$ cat config.mk
export PLATFORM = asap7
export DESIGN_NAME = spine_out_arbiter
export DESIGN_NICKNAME = d
export VERILOG_FILES = /design/src/rtl/spine_out_arbiter_pkg.sv /design/src/rtl/spine_out_arbiter_rr_pick.sv /design/src/rtl/spine_out_arbiter.sv
export SDC_FILE = /design/constraint.sdc
export NUM_CORES = 1
export LEC_CHECK = 0
export ABC_AREA = 1
export BUFFER_PORTS_ARGS = -buffer_cell BUFx2_ASAP7_75t_R
export CORE_UTILIZATION = 50
export CORNER = BC
export CTS_CLUSTER_DIAMETER = 40
export DETAILED_ROUTE_END_ITERATION = 8
export PLACE_DENSITY = 0.88
export SLEW_MARGIN = 20
export SYNTH_ARGS = -nofsm -noshare
export SYNTH_HDL_FRONTEND = slang
export SYNTH_SLANG_ARGS = --single-unit
$ cat constraint.sdc
# times in ps, capacitances in fF
create_clock -name clk -period 820 [get_ports clk]
set_input_delay 0 -clock clk [delete_from_list [all_inputs] [get_ports clk]]
set_output_delay 0 -clock clk [all_outputs]
set_load 1 [all_outputs]
$ cat src/rtl/spine_out_arbiter_pkg.sv
// Shared router definitions: requester indices, flit fields,
// and the output arbiter state encoding.
package router_defs;

  localparam int NREQ      = 5;
  localparam int DWIDTH    = 16;
  localparam int CREDITS   = 4;

  localparam int PORT_GPU  = 0;
  localparam int PORT_SP12 = 1;
  localparam int PORT_SP22 = 2;
  localparam int PORT_SP32 = 3;
  localparam int PORT_SP42 = 4;

  localparam int DEST_MSB  = DWIDTH - 1;
  localparam int DEST_LSB  = DWIDTH - 6;

  typedef enum logic {
    ARB_IDLE   = 1'b0,
    ARB_LOCKED = 1'b1
  } arb_state_e;

endpackage

$ cat src/rtl/spine_out_arbiter_rr_pick.sv
// Combinational round-robin pick: first set request at or
// after ptr_i, wrapping NREQ-1 -> 0 for any NREQ.
module rr_pick #(
  parameter int NREQ = 5,
  parameter int PW   = (NREQ > 1) ? $clog2(NREQ) : 1
) (
  input  logic [NREQ-1:0] req_i,
  input  logic [PW-1:0]   ptr_i,
  output logic [NREQ-1:0] onehot_o,
  output logic [PW-1:0]   idx_o,
  output logic            any_o
);

  int c;

  always_comb begin
    onehot_o = '0;
    idx_o    = '0;
    any_o    = 1'b0;
    c        = 0;
    for (int k = 0; k < NREQ; k++) begin
      c = (int'(ptr_i) + k) % NREQ;
      if (!any_o && req_i[c]) begin
        any_o       = 1'b1;
        idx_o       = PW'(c);
        onehot_o[c] = 1'b1;
      end
    end
  end

endmodule

$ cat src/rtl/spine_out_arbiter.sv
// Packet-level round-robin output arbiter with downstream
// credit flow control; grant is held until the packet tail.
module spine_out_arbiter #(
  parameter int NREQ    = router_defs::NREQ,
  parameter int DWIDTH  = router_defs::DWIDTH,
  parameter int CREDITS = router_defs::CREDITS
) (
  input  logic                         clk,
  input  logic                         reset,
  input  logic                         arb_enable,
  input  logic [NREQ-1:0]              req_valid,
  input  logic [NREQ-1:0]              req_last,
  input  logic [NREQ*DWIDTH-1:0]       req_data,
  output logic [NREQ-1:0]              req_ready,
  input  logic                         credit_return,
  output logic [DWIDTH-1:0]            out_data,
  output logic                         out_valid,
  output logic [NREQ-1:0]              grant,
  output logic                         busy,
  output logic [$clog2(CREDITS+1)-1:0] credit_count,
  output logic                         err_credit_ovf
);

  import router_defs::*;

  localparam int PW = (NREQ > 1) ? $clog2(NREQ) : 1;
  localparam int CW = $clog2(CREDITS + 1);

  arb_state_e        state_q, state_d;
  logic [NREQ-1:0]   grant_q, grant_d;
  logic [PW-1:0]     owner_q, owner_d;
  logic [PW-1:0]     ptr_q, ptr_d;
  logic [CW-1:0]     cred_q, cred_d;
  logic [DWIDTH-1:0] data_q, data_d;
  logic              ovld_q, ovld_d;
  logic              err_q, err_d;

  logic [NREQ-1:0]   pick_oh;
  logic [PW-1:0]     pick_idx;
  logic              pick_any;
  logic              has_cred;
  logic              xfer;

  rr_pick #(.NREQ(NREQ), .PW(PW)) u_pick (
    .req_i    (req_valid),
    .ptr_i    (ptr_q),
    .onehot_o (pick_oh),
    .idx_o    (pick_idx),
    .any_o    (pick_any)
  );

  assign has_cred = (cred_q != '0);
  assign xfer     = (state_q == ARB_LOCKED)
                 && req_valid[owner_q] && has_cred;

  always_comb begin
    state_d   = state_q;
    grant_d   = grant_q;
    owner_d   = owner_q;
    ptr_d     = ptr_q;
    cred_d    = cred_q;
    data_d    = data_q;
    ovld_d    = 1'b0;
    err_d     = err_q;
    req_ready = '0;

    unique case (state_q)
      ARB_IDLE: begin
        if (arb_enable && pick_any && has_cred) begin
          state_d = ARB_LOCKED;
          grant_d = pick_oh;
          owner_d = pick_idx;
        end
      end
      ARB_LOCKED: begin
        if (xfer) begin
          req_ready[owner_q] = 1'b1;
          data_d = req_data[int'(owner_q)*DWIDTH +: DWIDTH];
          ovld_d = 1'b1;
          if (req_last[owner_q]) begin
            state_d = ARB_IDLE;
            grant_d = '0;
            ptr_d   = (owner_q == PW'(NREQ - 1))
                    ? '0 : owner_q + PW'(1);
          end
        end
      end
      default: state_d = ARB_IDLE;
    endcase

    // Return and transfer in the same cycle cancel out.
    unique case ({credit_return, xfer})
      2'b10: begin
        if (cred_q == CW'(CREDITS)) err_d = 1'b1;
        else cred_d = cred_q + CW'(1);
      end
      2'b01:   cred_d = cred_q - CW'(1);
      default: cred_d = cred_q;
    endcase
  end

  always_ff @(posedge clk) begin
    if (reset) begin
      state_q <= ARB_IDLE;
      grant_q <= '0;
      owner_q <= '0;
      ptr_q   <= '0;
      cred_q  <= CW'(CREDITS);
      data_q  <= '0;
      ovld_q  <= 1'b0;
      err_q   <= 1'b0;
    end else begin
      state_q <= state_d;
      grant_q <= grant_d;
      owner_q <= owner_d;
      ptr_q   <= ptr_d;
      cred_q  <= cred_d;
      data_q  <= data_d;
      ovld_q  <= ovld_d;
      err_q   <= err_d;
    end
  end

  assign grant          = grant_q;
  assign busy           = (state_q == ARB_LOCKED);
  assign credit_count   = cred_q;
  assign out_data       = data_q;
  assign out_valid      = ovld_q;
  assign err_credit_ovf = err_q;

endmodule

==> impl_results.md, run 1 <==
* Status: finished clean
* Yosys reg bits at 33
* Setup TNS Final at 0 ps
* Top cell type by total area after synthesis: DFFHQNx1
* Layout cell share with drive strength beyond 1 at 0.4227
* Layout area overhead at 27.64%
* Crit path to: req_ready[4]
* PwrDens at 5541 nW/um^2
* Row cnt at 35
* Setup Crit Path Kind: reg2out
* First-pass GRT wire length at 1859 um
* Peak VDD IR at 0.001855 V
* Top cells by area, synth: DFFHQNx1 21%, AO22x1 9.9%, NOR2x1 9.8%
* Worst setup EP type: output pin
* Worst slew margin at 0.4095
* Postcts setup bufs at 0
* CTS sink count at 33
* Worst setup startpoint: owner_q[2]
* Post-synth cell types at 29
* Ant diodes at 0
* Asr flop ratio synth at 0
* Max Root-Sink Buffers at 2
* Total power at 0.3272 mW
* I/O Buffers at 125
* Hold WC Path Type: in2reg
* Seq/Total Area, Yosys at 0.2080
* 1st-iter DRT viols at 35
* Cells after Synth at 415
* RSZ-0062 raised after global routing: false
* CP Launch Type: register
* Fin nets at 656
* Die width at 11.62 um
* Max Fclk at 2.193 GHz
* Final worst-path cycle share at 0.5560
* Post-Route WL at 1134 um
* Via Count at 4,163
* Setup violators final at 0
* R2R Path End: busy
* Worst-skew pair later-pin latency at 37 ps
* Total GRT Usage at 0.1031
* Synth Flop Type: DFFHQNx1
* Synthesized area at 46.26 um^2
* Arr. time, crit path at 456 ps
* Maximum number of pins on one net before global-route repair at 34
* Starting Density at 0.5122
* Commonest cells post-synth: 66 x INVx1, 52 x NOR2x1, 35 x AO22x1, 35 x OAI21x1, 33 x DFFHQNx1
* CTS Buf Count at 5
* Max Cap Viol at 0
* Leak at 35.11 nW
* Mean Syn Cell Area at 0.1115 um^2
* DIE HEIGHT at 11.62 um
* Hold_sp: reset
* R2R Path Start: owner_q[2]
* DRC at 0
* Post-layout min period at 455.9 ps
* Reg clk slew, reported paths at 23 ps
* Syn_nets at 509
* Detailed Routing Iterations Pass 1 at 3
* Vias in the first global route at 4,244
* Post-CTS Resized at 0
* Flop2flop setup slack at 375 ps
* Avg Vias per Cell at 6.577
* Hold Path Stages at 3
* Critical Path Fanout Max at 33
* Mean routed wirelength per cell at 1.791 um
* CTS H-Tree Depth at 2
* IO Pins at 126
* Core area at 90.32 um^2
* Clk root buf: BUFx2
* Detail Route Antenna Nets at 0
* Endpoints failing hold at 0
* Slew Viols, Final at 0
* Overflow after GRT at 0
* WP data required at 820 ps
* Worst-Margin Slew at 188.9 ps
* Synth Warn # at 1
* Register-to-Register Path Depth at 9
* RePlAce Congestion at 0.5658
* Die area at 135.0 um^2
* Most common cell in the netlist: INVx1
* TritonCTS clock tree: built
* Top-area cell type share of the netlist area at 0.2080
* Clk_skew at 2.482 ps
* HPWL Detailed at 898.7 um
how the worst min path moves through the flow:
stage / end / slack, ps
after detailed placement: out_data[6] / 29
final: owner_q[2] / 4
after global routing: owner_q[2] / 4
after global placement: out_data[7] / 29
after CTS: owner_q[2] / 3
after floorplan: out_data[12] / 17
placed cells by master (no fill, tap or decap), drive strengths merged, types with 2 or more instances in the layout:
cell and count:
BUF 167, AOI21 25, NAND3 12, AOI211 6, AND4 2, AND3 7
OR3 2, AOI22 2, AO22 35, INV 72, OAI21 35, OR2 2
OA21 29, OA211 6, NOR2 54, DFFHQN 33, NAND2 30, AND2 19
AO21 21
state kept, by name (all words and copies together) (netlist names):
signal	flops
out_valid	1
grant	5
ptr_q	3
credit_count	3
out_data	16
busy	1
err_credit_ovf	1
owner_q	3
timing repair:
action / in CTS / in global routing
hold buffers: 34 / 0
endpoints found under the setup margin: 0 / 0
hold endpoints to repair: 26 / 0
area by class of cell:
type | instances | area (um^2)
multi-input cells | 291 | 31.59
fillers | 447 | 31.27
repair buffers | 159 | 11.59
flip-flops and latches | 33 | 9.623
inverters | 72 | 3.368
well taps | 70 | 2.041
clock buffers | 8 | 0.8311
per-layer routing:
layer	GRT usage	vias up	wire length, um
M3	0.2117	292	540
M6	0	0	0
M2	0.2106	2113	392
M7	0	-	0
M5	0.03398	0	73
M1	-	1683	-
M4	0.04552	75	127
stage by stage:
step	utilization	std cells	hold slack, ps	setup WS [ps]	cell area, um^2
after floorplan	-	415	17.09	542.5	46.26
after global placement	0.6171	591	29.05	391.1	55.74
after detailed placement	0.6171	591	29.33	376.8	55.74
after CTS	0.6538	633	2.858	367.4	59.05
after global routing	0.6538	633	3.588	346.0	59.05
final	0.6538	633	3.942	364.1	59.05
power by group:
| part | internal [mW] | switching (mW) | total, mW |
|---|---|---|---|
| Sequential | 0.0779 | 0.0121 | 0.0899 |
| Clock | 0.0222 | 0.0211 | 0.0433 |
| Combinational | 0.0856 | 0.108 | 0.194 |
| Total | 0.186 | 0.141 | 0.327 |
logic make-up after synthesis:
| logic type | count (synthesis) | synth area share |
|---|---|---|
| and+or+nand+nor | 129 | 0.2726 |
| AOI/OAI and AO/OA | 160 | 0.4034 |
| DFF | 33 | 0.2080 |
| buffers and inverters | 91 | 0.1090 |
| xor gates and xnor gates | 2 | 0.006934 |
critical path, stage by stage, from the launching register on:
cell and delay [ps]:
DFFHQNx1 100, INVx1 31, NAND2x1 39, OA21x2 25
NOR2x1 65, INVx1 75, NOR2x1 46, BUFx2 27
No activity file was read; power rests on OpenSTA's default activity.
==> run 2: changes to the inputs <==
CORE_UTILIZATION = 47   (was 50)
PLACE_DENSITY = 0.87   (was 0.88)
clock period = 380 ps   (was 820 ps; I/O delays follow)
==> impl_results.md, run 2 (synthesis results as in run 1) <==
* Status: finished clean
* Sw Pwr at 0.3096 mW
* Commonest cells after routing, fill and taps aside: 165 x BUFx2, 66 x INVx1, 52 x NOR2x1, 35 x AO22x1, 35 x OAI21x1
* Setup Crit Path Kind: reg2out
* Worst-Margin Slew at 100.9 ps
* Ant diodes at 0
* Leak at 36.31 nW
* Maximum number of pins on one net before global-route repair at 23
* Die width at 11.92 um
* Total power at 0.7515 mW
* Vias in the first global route at 4,423
* TritonCTS clock tree: built
* WP data required at 380 ps
* PwrDens at 12,500 nW/um^2
* Max Cap Viol at 0
* Peak VDD IR at 0.004811 V
* Layout cell share with drive strength beyond 1 at 0.4298
* Core area at 96.05 um^2
* Postcts setup bufs at 0
* Detailed Routing Iterations Pass 1 at 4
* Worst-skew pair later-pin latency at 39 ps
* Setup TNS Final at 0 ps
* Avg Vias per Cell at 6.512
* Worst setup EP type: output pin
* Clk_skew at 3.418 ps
* Register-to-Register Path Depth at 11
* Comb pwr share at 0.564
* Placed cell areas at 56.32 um^2
* Post-CTS Resized at 0
* DRC at 0
* Clk root buf: BUFx2
* Arr. time, crit path at 339 ps
* CTS Buf Count at 5
* RePlAce Congestion at 0.5512
* CTS sink count at 33
* Hold WC Path Type: in2reg
* Crit path to: req_ready[4]
* I/O Buffers at 125
* R2R Path Start: ptr_q[0]
* Total GRT Usage at 0.1021
* First-pass GRT wire length at 1885 um
* Via Count at 4,181
* Overflow after GRT at 0
* Sequential share of power at 0.253
* Endpoints failing hold at 0
* Mean routed wirelength per cell at 1.776 um
* Hold_buf cts at 35
* Switching Fraction at 0.4120
* Design area at 60.14 um^2
* Max Fclk at 2.951 GHz
* Pre-CTS WS at 40.97 ps
* Reg clk slew, reported paths at 26 ps
* Critical Path Fanout Max at 19
* Max Root-Sink Buffers at 2
* Commonest non-fill, non-tap cell in the layout: BUFx2
* Starting Density at 0.4816
* Detail Route Antenna Nets at 0
* Setup violators final at 0
* Flop2flop setup slack at 41 ps
* DIE HEIGHT at 11.92 um
* Max reg flops at 16
* Post-Route WL at 1140 um
* Final worst-path cycle share at 0.8917
* Post-layout min period at 338.8 ps
* Slew Viols, Final at 0
* CP Launch Type: register
* R2R Path End: grant[4]
* Worst setup startpoint: owner_q[1]
* Fin nets at 663
* HPWL Detailed at 913.8 um
* Row cnt at 36
* Post-route setup slack at 41.15 ps
* CTS H-Tree Depth at 2
* IO Pins at 126
* Layout area overhead at 30.00%
* Internal Power at 0.4419 mW
* RSZ-0062 raised after global routing: false
* 1st-iter DRT viols at 67
* Worst slew margin at 0.6847
* Clock power frac at 0.183
* Die area at 142.1 um^2
==> run 2: power groups by stage <==
stage,sequential [mW],combinational (mW),clock (mW)
CTS,0.190,0.424,0.137
finish,0.190,0.424,0.137
floorplan,0.190,0.351,0
global route,0.191,0.445,0.142
detailed placement,0.195,0.412,0
global placement,0.195,0.406,0
==> run 2: layout make-up <==
class	instances	area, um^2
clock buffers	8	1.268
repair buffers	166	12.19
flip-flops and latches	33	9.623
inverters	72	3.368
well taps	72	2.100
fillers	473	35.91
multi-input cells	291	31.59
==> run 2: per-stage QoR <==
stage,hold WS (ps),cells,utilization
final,3.623,642,0.6261
after global routing,3.270,642,0.6261
after CTS,2.144,642,0.6261
after detailed placement,29.22,599,0.5864
after global placement,28.94,599,0.5864
after floorplan,17.09,415,-
==> run 2: routing by layer <==
| layer | GRT usage | wire, um |
|---|---|---|
| M7 | 0 | 0 |
| M6 | 0 | 0 |
| M5 | 0.03025 | 80 |
| M4 | 0.04685 | 140 |
| M3 | 0.2203 | 564 |
| M2 | 0.1977 | 354 |
==> run 2: worst min path at each step <==
stage                 startpoint              end  slack, ps  depth (start not counted)
finish                     reset       owner_q[2]          4                          3
global route               reset  credit_count[0]          3                          3
CTS                        reset  credit_count[0]          2                          3
detailed placement  req_data[76]     out_data[12]         29                          3
global placement    req_data[77]     out_data[13]         29                          3
floorplan           req_data[76]     out_data[12]         17                          2
==> run 2: critical path: stages, from the launching register on <==
cell and delay, ps:
DFFHQNx1 55, AND2x2 37, NAND2x1 37, OA21x2 25, NOR2x1 26, INVx1 47, NOR2x1 42, BUFx2 26
